$ cat src/rtl/seg7_scan_display.sv
`default_nettype none
// ============================================================================
// Module   : seg7_scan_display
// Purpose  : Countdown display driver. A binary count captured on a load
//            strobe is converted to BCD by a sequential double-dabble
//            engine, then shown on a time-multiplexed, active-low,
//            common-anode 7-segment bank. Supports leading-zero blanking,
//            overflow dashes and whole-display blinking.
// Ports    : clk      - system clock, rising edge
//            rst_n    - asynchronous reset, active-high
//            value    - binary count to display (IN_W bits)
//            load     - one-cycle strobe, capture value
//            blank_lz - blank leading zeros when 1
//            blink_en - blink the whole display when 1
//            busy     - conversion in progress
//            ovf      - last committed value exceeded 10^DIGITS-1
//            seg      - segments g..a, active-low
//            an       - digit enables, active-low
// Revision : 1.0 - initial release
// ============================================================================
module seg7_scan_display #(
  parameter int DIGITS       = 2,
  parameter int IN_W         = 6,
  parameter int SCAN_DIV     = 1000,
  parameter int BLINK_FRAMES = 50
) (
  input  logic              clk,
  input  logic              rst_n,
  input  logic [IN_W-1:0]   value,
  input  logic              load,
  input  logic              blank_lz,
  input  logic              blink_en,
  output logic              busy,
  output logic              ovf,
  output logic [6:0]        seg,
  output logic [DIGITS-1:0] an
);

  localparam int BCD_W = 4 * DIGITS;
  localparam int CNT_W = $clog2(IN_W + 1);
  localparam int DIV_W = $clog2(SCAN_DIV);
  localparam int IDX_W = (DIGITS > 1) ? $clog2(DIGITS) : 1;
  localparam int FRM_W = (BLINK_FRAMES > 1) ? $clog2(BLINK_FRAMES) : 1;
  localparam logic [31:0] MAX_VAL = 32'(10 ** DIGITS - 1);

  typedef enum logic [0:0] {
    ST_IDLE = 1'b0,
    ST_CONV = 1'b1
  } state_e;

  state_e             state_q,  state_d;
  logic [IN_W-1:0]    shift_q,  shift_d;
  logic [IN_W-1:0]    cap_q,    cap_d;
  logic [BCD_W-1:0]   bcd_q,    bcd_d;
  logic [CNT_W-1:0]   iter_q,   iter_d;
  logic [IN_W-1:0]    pend_q,   pend_d;
  logic               pend_v_q, pend_v_d;
  logic               busy_q,   busy_d;
  logic [BCD_W-1:0]   disp_q,   disp_d;
  logic               ovf_q,    ovf_d;
  logic [DIV_W-1:0]   div_q,    div_d;
  logic [IDX_W-1:0]   idx_q,    idx_d;
  logic [FRM_W-1:0]   frm_q,    frm_d;
  logic               phase_q,  phase_d;
  logic [6:0]         seg_q,    seg_d;
  logic [DIGITS-1:0]  an_q,     an_d;

  // One double-dabble step: add 3 to every nibble >= 5, then shift the
  // combined {bcd, shift} register left by one.
  logic [BCD_W-1:0]      bcd_adj;
  logic [BCD_W+IN_W-1:0] dd_all;

  always_comb begin
    bcd_adj = bcd_q;
    for (int k = 0; k < DIGITS; k++) begin
      if (bcd_q[4*k +: 4] >= 4'd5) begin
        bcd_adj[4*k +: 4] = bcd_q[4*k +: 4] + 4'd3;
      end
    end
    dd_all = {bcd_adj, shift_q} << 1;
  end

  function automatic logic [6:0] seg_code(input logic [3:0] d);
    case (d)
      4'd0:    seg_code = 7'b1000000;
      4'd1:    seg_code = 7'b1111001;
      4'd2:    seg_code = 7'b0100100;
      4'd3:    seg_code = 7'b0110000;
      4'd4:    seg_code = 7'b0011001;
      4'd5:    seg_code = 7'b0010010;
      4'd6:    seg_code = 7'b0000010;
      4'd7:    seg_code = 7'b1111000;
      4'd8:    seg_code = 7'b0000000;
      4'd9:    seg_code = 7'b0010000;
      default: seg_code = 7'b1111111;
    endcase
  endfunction

  // Conversion control
  logic            start;
  logic [IN_W-1:0] start_val;

  always_comb begin
    state_d   = state_q;
    shift_d   = shift_q;
    cap_d     = cap_q;
    bcd_d     = bcd_q;
    iter_d    = iter_q;
    pend_d    = pend_q;
    pend_v_d  = pend_v_q;
    busy_d    = busy_q;
    disp_d    = disp_q;
    ovf_d     = ovf_q;
    start     = 1'b0;
    start_val = value;

    case (state_q)
      ST_IDLE: begin
        if (load) begin
          start   = 1'b1;
          busy_d  = 1'b1;
          state_d = ST_CONV;
        end
      end
      ST_CONV: begin
        if (iter_q != CNT_W'(IN_W)) begin
          bcd_d   = dd_all[BCD_W+IN_W-1 -: BCD_W];
          shift_d = dd_all[IN_W-1:0];
          iter_d  = iter_q + CNT_W'(1);
          if (load) begin
            pend_d   = value;
            pend_v_d = 1'b1;
          end
        end else begin
          // Commit cycle: all IN_W shifts are done.
          disp_d = bcd_q;
          ovf_d  = ({{(32-IN_W){1'b0}}, cap_q} > MAX_VAL);
          if (pend_v_q) begin
            // Pending value converts next; a load arriving now becomes
            // the new pending entry so nothing is lost.
            start     = 1'b1;
            start_val = pend_q;
            pend_v_d  = load;
            if (load) begin
              pend_d = value;
            end
          end else if (load) begin
            start = 1'b1;
          end else begin
            busy_d  = 1'b0;
            state_d = ST_IDLE;
          end
        end
      end
      default: begin
        state_d = ST_IDLE;
        busy_d  = 1'b0;
      end
    endcase

    if (start) begin
      shift_d = start_val;
      cap_d   = start_val;
      bcd_d   = '0;
      iter_d  = '0;
    end
  end

  // Scan, blink and registered output decode
  logic       div_wrap;
  logic       frame_wrap;
  logic [3:0] cur_nib;
  logic       hi_zero;

  always_comb begin
    div_d      = div_q + DIV_W'(1);
    idx_d      = idx_q;
    frm_d      = frm_q;
    phase_d    = phase_q;
    frame_wrap = 1'b0;
    div_wrap   = (div_q == DIV_W'(SCAN_DIV - 1));

    if (div_wrap) begin
      div_d = '0;
      if (idx_q == IDX_W'(DIGITS - 1)) begin
        idx_d      = '0;
        frame_wrap = 1'b1;
      end else begin
        idx_d = idx_q + IDX_W'(1);
      end
    end

    if (!blink_en) begin
      phase_d = 1'b0;
      frm_d   = '0;
    end else if (frame_wrap) begin
      if (frm_q == FRM_W'(BLINK_FRAMES - 1)) begin
        frm_d   = '0;
        phase_d = ~phase_q;
      end else begin
        frm_d = frm_q + FRM_W'(1);
      end
    end

    // Current digit and "this digit and everything above it is zero".
    cur_nib = 4'd0;
    hi_zero = 1'b1;
    for (int k = 0; k < DIGITS; k++) begin
      if (IDX_W'(k) == idx_q) begin
        cur_nib = disp_q[4*k +: 4];
      end
      if ((k >= int'(idx_q)) && (disp_q[4*k +: 4] != 4'd0)) begin
        hi_zero = 1'b0;
      end
    end

    an_d = ~(DIGITS'(1) << idx_q);
    if (blink_en && phase_q) begin
      an_d  = '1;
      seg_d = 7'b1111111;
    end else if (ovf_q) begin
      seg_d = 7'b0111111;
    end else if (blank_lz && (idx_q != '0) && hi_zero) begin
      seg_d = 7'b1111111;
    end else begin
      seg_d = seg_code(cur_nib);
    end
  end

  always_ff @(posedge clk or posedge rst_n) begin
    if (rst_n) begin
      state_q  <= ST_IDLE;
      shift_q  <= '0;
      cap_q    <= '0;
      bcd_q    <= '0;
      iter_q   <= '0;
      pend_q   <= '0;
      pend_v_q <= 1'b0;
      busy_q   <= 1'b0;
      disp_q   <= '0;
      ovf_q    <= 1'b0;
      div_q    <= '0;
      idx_q    <= '0;
      frm_q    <= '0;
      phase_q  <= 1'b0;
      seg_q    <= 7'b1111111;
      an_q     <= '1;
    end else begin
      state_q  <= state_d;
      shift_q  <= shift_d;
      cap_q    <= cap_d;
      bcd_q    <= bcd_d;
      iter_q   <= iter_d;
      pend_q   <= pend_d;
      pend_v_q <= pend_v_d;
      busy_q   <= busy_d;
      disp_q   <= disp_d;
      ovf_q    <= ovf_d;
      div_q    <= div_d;
      idx_q    <= idx_d;
      frm_q    <= frm_d;
      phase_q  <= phase_d;
      seg_q    <= seg_d;
      an_q     <= an_d;
    end
  end

  assign busy = busy_q;
  assign ovf  = ovf_q;
  assign seg  = seg_q;
  assign an   = an_q;

endmodule
`default_nettype wire

$ cat config.mk
export PLATFORM = asap7
export DESIGN_NAME = seg7_scan_display
export DESIGN_NICKNAME = d
export VERILOG_FILES = /design/src/rtl/seg7_scan_display.sv
export SDC_FILE = /design/constraint.sdc
export NUM_CORES = 1
export LEC_CHECK = 0
export ABC_AREA = 1
export ABC_CLOCK_PERIOD_IN_PS = 200
export CORE_MARGIN = 1
export CORE_UTILIZATION = 40
export CORNER = BC
export DETAILED_ROUTE_END_ITERATION = 16
export DONT_BUFFER_PORTS = 1
export HOLD_SLACK_MARGIN = 15.0
export PLACE_DENSITY = 0.6
export SLEW_MARGIN = 5
export SYNTH_ARGS = -nofsm -noshare
export SYNTH_HDL_FRONTEND = slang
export SYNTH_SLANG_ARGS = --single-unit
$ cat constraint.sdc
# times in ps, capacitances in fF
create_clock -name clk -period 200 [get_ports clk]
set_input_delay 30 -clock clk [delete_from_list [all_inputs] [get_ports clk]]
set_output_delay 30 -clock clk [all_outputs]
set_load 5 [all_outputs]
Word level (Yosys, flattened, before mapping)
Memory sizes are Yosys's and may differ from the RTL's.
Cells that the tools add are included.
{ "totals": {"reg_bits": 61, "rom_bits": 112, "in_bits": 11, "memories": 1} }
{ "memory_table": {"columns": ["name", "words", "width", "read_ports", "rd_ports_with_merged_regs", "write_ports", "line", "text"], "rows": [
  ["(no name shown)", 16, 7, 1, 0, 0, "84", "case (d)"]
]} }
{ "classes": {"add_sub_neg": 6, "magnitude_cmp": 3, "n_eq_ne": 10, "shifts": 1, "muxes": 46, "n_bitwise": 4, "reduce_logical": 15} }
{ "op_table": {"columns": ["op", "count"], "rows": [
  ["6-bit 2-to-1 mux", 12],
  ["8-bit 2-to-1 mux", 3],
  ["1-bit 2-to-1 mux", 18],
  ["7-bit 2-to-1 mux", 2],
  ["3-bit 2-to-1 mux", 4],
  ["10-bit by 1-bit adder with 10-bit output, second input constant", 1],
  ["10-bit equality test, second input constant", 1],
  ["10-bit 2-to-1 mux", 1],
  ["2-bit inequality test, second input constant", 5],
  ["2-bit AND reduction", 5],
  ["4-bit by 3-bit >= comparator with 1-bit output, second input constant", 2],
  ["4-bit 2-to-1 mux", 2],
  ["4-bit nonzero test", 2],
  ["6-bit by 1-bit adder with 6-bit output, second input constant", 1],
  ["6-bit equality test, second input constant", 1],
  ["1-bit one-hot mux with 2 select lines", 3],
  ["2-bit nonzero test", 3],
  ["4-bit by 2-bit adder with 4-bit output, second input constant", 1],
  ["1-bit logical AND", 4],
  ["2-bit by 1-bit inequality test with 1-bit output, second input constant", 2],
  ["4-bit AND reduction", 1],
  ["3-bit by 1-bit adder with 3-bit output, second input constant", 1],
  ["3-bit by 2-bit adder with 3-bit output, second input constant", 1],
  ["3-bit inequality test, second input constant", 1],
  ["other kinds (6)", 8]
]} }

Logic depth before layout (Yosys ltp)
{ "logic_depth": {"depth_word": 7, "depth_mapped": 8, "ltp_nobuf": 8} }

Worst setup path before layout
OpenSTA, ideal clock, no wires.
{ "synth_path": {"path_type": "register to register", "startpoint": "reg iter_q[0]", "endpoint": "reg shift_q[1]", "t_arrival_ps": 185.5, "path_slack_ps": -0.4, "path_stages_with_launch": 8, "path_cell_list": "DFFASRHQNx1 AND3x2 AOI21x1 NOR2x2 NOR2x2 BUFx6f AOI21x1 NAND2x1"} }
{ "synth_between": {"elab_chain_cells": 5, "word_cells_on_any_way": 9, "cone_classes": "1 x eq/ne; 5 x mux; 3 x reduce/logical"} }
{ "synth_rtl": {"columns": ["element", "line", "text"], "rows": [
  ["start: declaration", "55", "logic [CNT_W-1:0] iter_q, iter_d;"],
  ["start signal: assignment", "253", "iter_q <= iter_d;"],
  ["3-bit inequality test (*)", "126", "if (iter_q != CNT_W'(IN_W)) begin"],
  ["1-bit 2-to-1 mux", "126", null],
  ["1-bit one-hot mux with 2 select lines", "117", "case (state_q)"],
  ["2-bit nonzero test (no line)", null, null],
  ["2-bit AND reduction (no line)", null, null],
  ["end signal: assignment", "250", "shift_q <= shift_d;"],
  ["end: declaration", "52", "logic [IN_W-1:0] shift_q, shift_d;"]
]} }
Every way passes the cells marked *; elsewhere a longest branch is shown, timed or not.
A chain may end at the register's enable or synchronous reset.

Final worst setup path
{ "layout_path": {"startpoint": "reg iter_q[0]", "endpoint": "reg pend_q[4]"} }
{ "layout_between": {"elab_chain_cells": 3, "word_cells_on_any_way": 4, "cone_classes": "1 x eq/ne; 1 x mux; 2 x reduce/logical"} }
{ "layout_rtl": {"columns": ["element", "line", "text"], "rows": [
  ["3-bit inequality test (*)", "126", null],
  ["2-bit nonzero test (no line)", null, null],
  ["2-bit AND reduction (no line)", null, null],
  ["end signal: assignment", "254", "pend_q <= pend_d;"],
  ["end: declaration", "56", "logic [IN_W-1:0] pend_q, pend_d;"]
]} }
Marks and branches as above.

==> out/results.ini <==
[run_status]
status = finished clean

[floorplan]
coreArea_um2 = 120
die_area_um2 = 173
initial_core_util_pct = 41.5
chipHeight_um = 13.1
die_x_um = 13.1
row_count = 40
io_pins = 22

[final_layout]
final_area_um2 = 59.0
syn_to_final_growth_pct = 18.9
final_util_pct = 49.4
nets = 469
drive_above_1_share_pct = 24.0
antenna_cells = 0

[clock_network]
cts_buffer_depth = 2
cts_root_buf = BUFx4
cts_resized = 0
cts_tree = built
clkTransAtPathRegs_ps = 14
h-tree-depth = 3
clkLatencyLatePin_ps = 46
cts.sinks = 61
cts_buffers = 9

[critical_path]
critical_path_buf_inv_count = 1
crit_path_end_kind = register
critPathMaxStageDelay_ps = 53
crit_path_cell_trace = AND3x2 > AOI21x1 > AND2x2 > NOR2x1 > AO21x1 > BUFx2
cp.arrival_ps = 223
required_ps = 232
cp_slowest_cell = DFFASRHQNx1
worst_path_dominant_cell_family = simple AND/OR/NAND/NOR gates
critPathLaunchType = register
critical_path_class = reg2reg
crit_fanout = 13

[logic_synthesis]
synth_ff_type = DFFASRHQNx1
ys_types = 28
ys_async_sr_fraction_pct = 100
synthTopCellsByCount = DFFASRHQNx1 (61), INVx1 (56), NAND2x1 (41)
synth_seq_area_share_pct = 46.6
synth.avg_cell_area_um2 = 0.140
synth_area_leaders = DFFASRHQNx1 (47%), NAND2x1 (7.2%), NOR2x1 (6.3%), OAI21x1 (5.9%), AO21x1 (5.3%)
synthCells = 354
synth_most_common_cell = DFFASRHQNx1
synthesis.area_um2 = 49.7
yosysTopAreaCell = DFFASRHQNx1
synth_warnings = 1
ys_seq_elements = 61
synth_top_area_share_pct = 46.6

[timing]
hold-worst-slack_ps = 15.7
setup_viol = 0
timing.setup.tns_ps = 0
period_needed_ps = 190
clock.fmax_ghz = 5.26
period_share_pct = 95.1
tightest_slew_ps = 67.9
clock_skew_ps = 2.49
slew_headroom_pct = 78.8
drv_slew = 0
hold_viol = 0
rsz0062_at_grt = false

[place]
place_area_um2 = 54.9
portBuffers = 0
dp_hpwl_um = 553
gp_congestion = 0.530

[drt]
ant_nets = 0
viasPerCell = 5.67
vias = 3073
wire_per_inst_um = 1.38
drt_iter0_drc = 80
drt_wl_total_um = 746
drc = 0
firstDrtPassIters = 2

[power_and_ir_drop]
power_frac_comb_pct = 44.9
vdd_ir_drop_max_mv = 13.9
pwr-share-clk_pct = 19.7
power_frac_seq_pct = 35.4
internal-power_mw = 1.20
p_leak_nw = 27.8
switchingPower_uw = 716
switching_share_pct = 37.3
cellPowerDensity_nw_per_um2 = 32500
finalPower_mw = 1.92

[grt]
grt_use_total_pct = 5.78
grt-ovfl-total = 0
grt_pass1_vias = 2987
grt_max_degree = 49
grt_pass1_wl_mm = 1.33

[job]
drv_cap = 0

[worst_hold_path]
worstHoldPathType = in2async

sequential cells by signal, indices dropped and copies added, names as in the netlist, 2 cells and up:
register,cells
an,2
div_q,10
shift_q,6
iter_q,3
disp_q,8
frm_q,6
seg,7
pend_q,6
bcd_q,8
cell usage in the layout (no fill, tap or decap), drive strengths merged:
cell	count
NOR3	8
OR4	1
AO21	35
AO32	1
OR2	4
BUF	60
AND2	11
XOR2	10
TIELO	1
DFFASRHQN	61
AND4	2
NAND3	4
NOR2	38
NAND2	41
XNOR2	2
OA21	12
TIEHI	61
OAI21	25
INV	59
AOI21	19
AND3	7
path summary, 6_finish.rpt:
kind / from / endpoint / slack, ps / cells after the start
max: iter_q[0] / pend_q[4] / 10 / 6
min: rst_n / frm_q[4] / 16 / 4
max reg2reg: iter_q[0] / pend_q[4] / 10 / 6
min reg2reg: div_q[0] / div_q[0] / 38 / 0
max in group asynchronous: rst_n / seg[3] / 145 / 4
min in group clk: load / busy / 19 / 3
worst register-to-register path: cells and delay by family, from the launching register on:
kind                   cells  stage delay [ps]
and+or+nand+nor            3               80
AOI/OAI and AO/OA          2               31
buffers and inverters      1               13
DFF                        1               53
layer usage:
layer	wire length (um)	vias to the layer above	global-route usage [%]	part of all wire, %
M5	21	0	2.52	2.8
M1	-	1256	-	-
M4	38	21	1.76	5.1
M2	310	1713	12.8	42
M7	0	-	0	0
M6	0	0	0	0
M3	376	83	11.3	50
what timing repair did:
item,in CTS,in global routing
setup endpoints to repair,0,3
hold buffers,26,0
setup buffers,0,5
hold endpoints to repair,43,0
power groups by stage:
stage               combinational [mW]  sequential [mW]  clock (mW)
global route                     0.909            0.688       0.399
floorplan                        0.767            0.683           0
finish                           0.861            0.680       0.377
global placement                 0.819            0.691           0
detailed placement               0.824            0.693           0
CTS                              0.846            0.683       0.384
area by class of cell:
cell class / count / area, um^2
clock buffer: 15 / 1.82
fill: 630 / 60.5
inverter: 59 / 2.64
multi-input combinational: 220 / 22.7
sequential: 61 / 23.1
tap: 80 / 2.33
tie: 62 / 2.71
timing repair buffer: 45 / 3.67
metrics by stage:
| stage | cells | setup WS [ps] |
|---|---|---|
| 2_1_floorplan | 414 | -0.353 |
| 3_3_place_gp | 496 | 11.2 |
| 3_5_place_dp | 496 | 9.00 |
| 4_1_cts | 537 | 5.67 |
| 5_1_grt | 542 | 1.06 |
| 6_report | 542 | 9.86 |
kinds of logic after synthesis:
family,synth area share (%)
compound gates,19.3
xor+xnor,3.88
buf+inv,7.49
flops,46.6
other cells,0.176
simple gates,22.5
(Power assumes the default switching activity.)
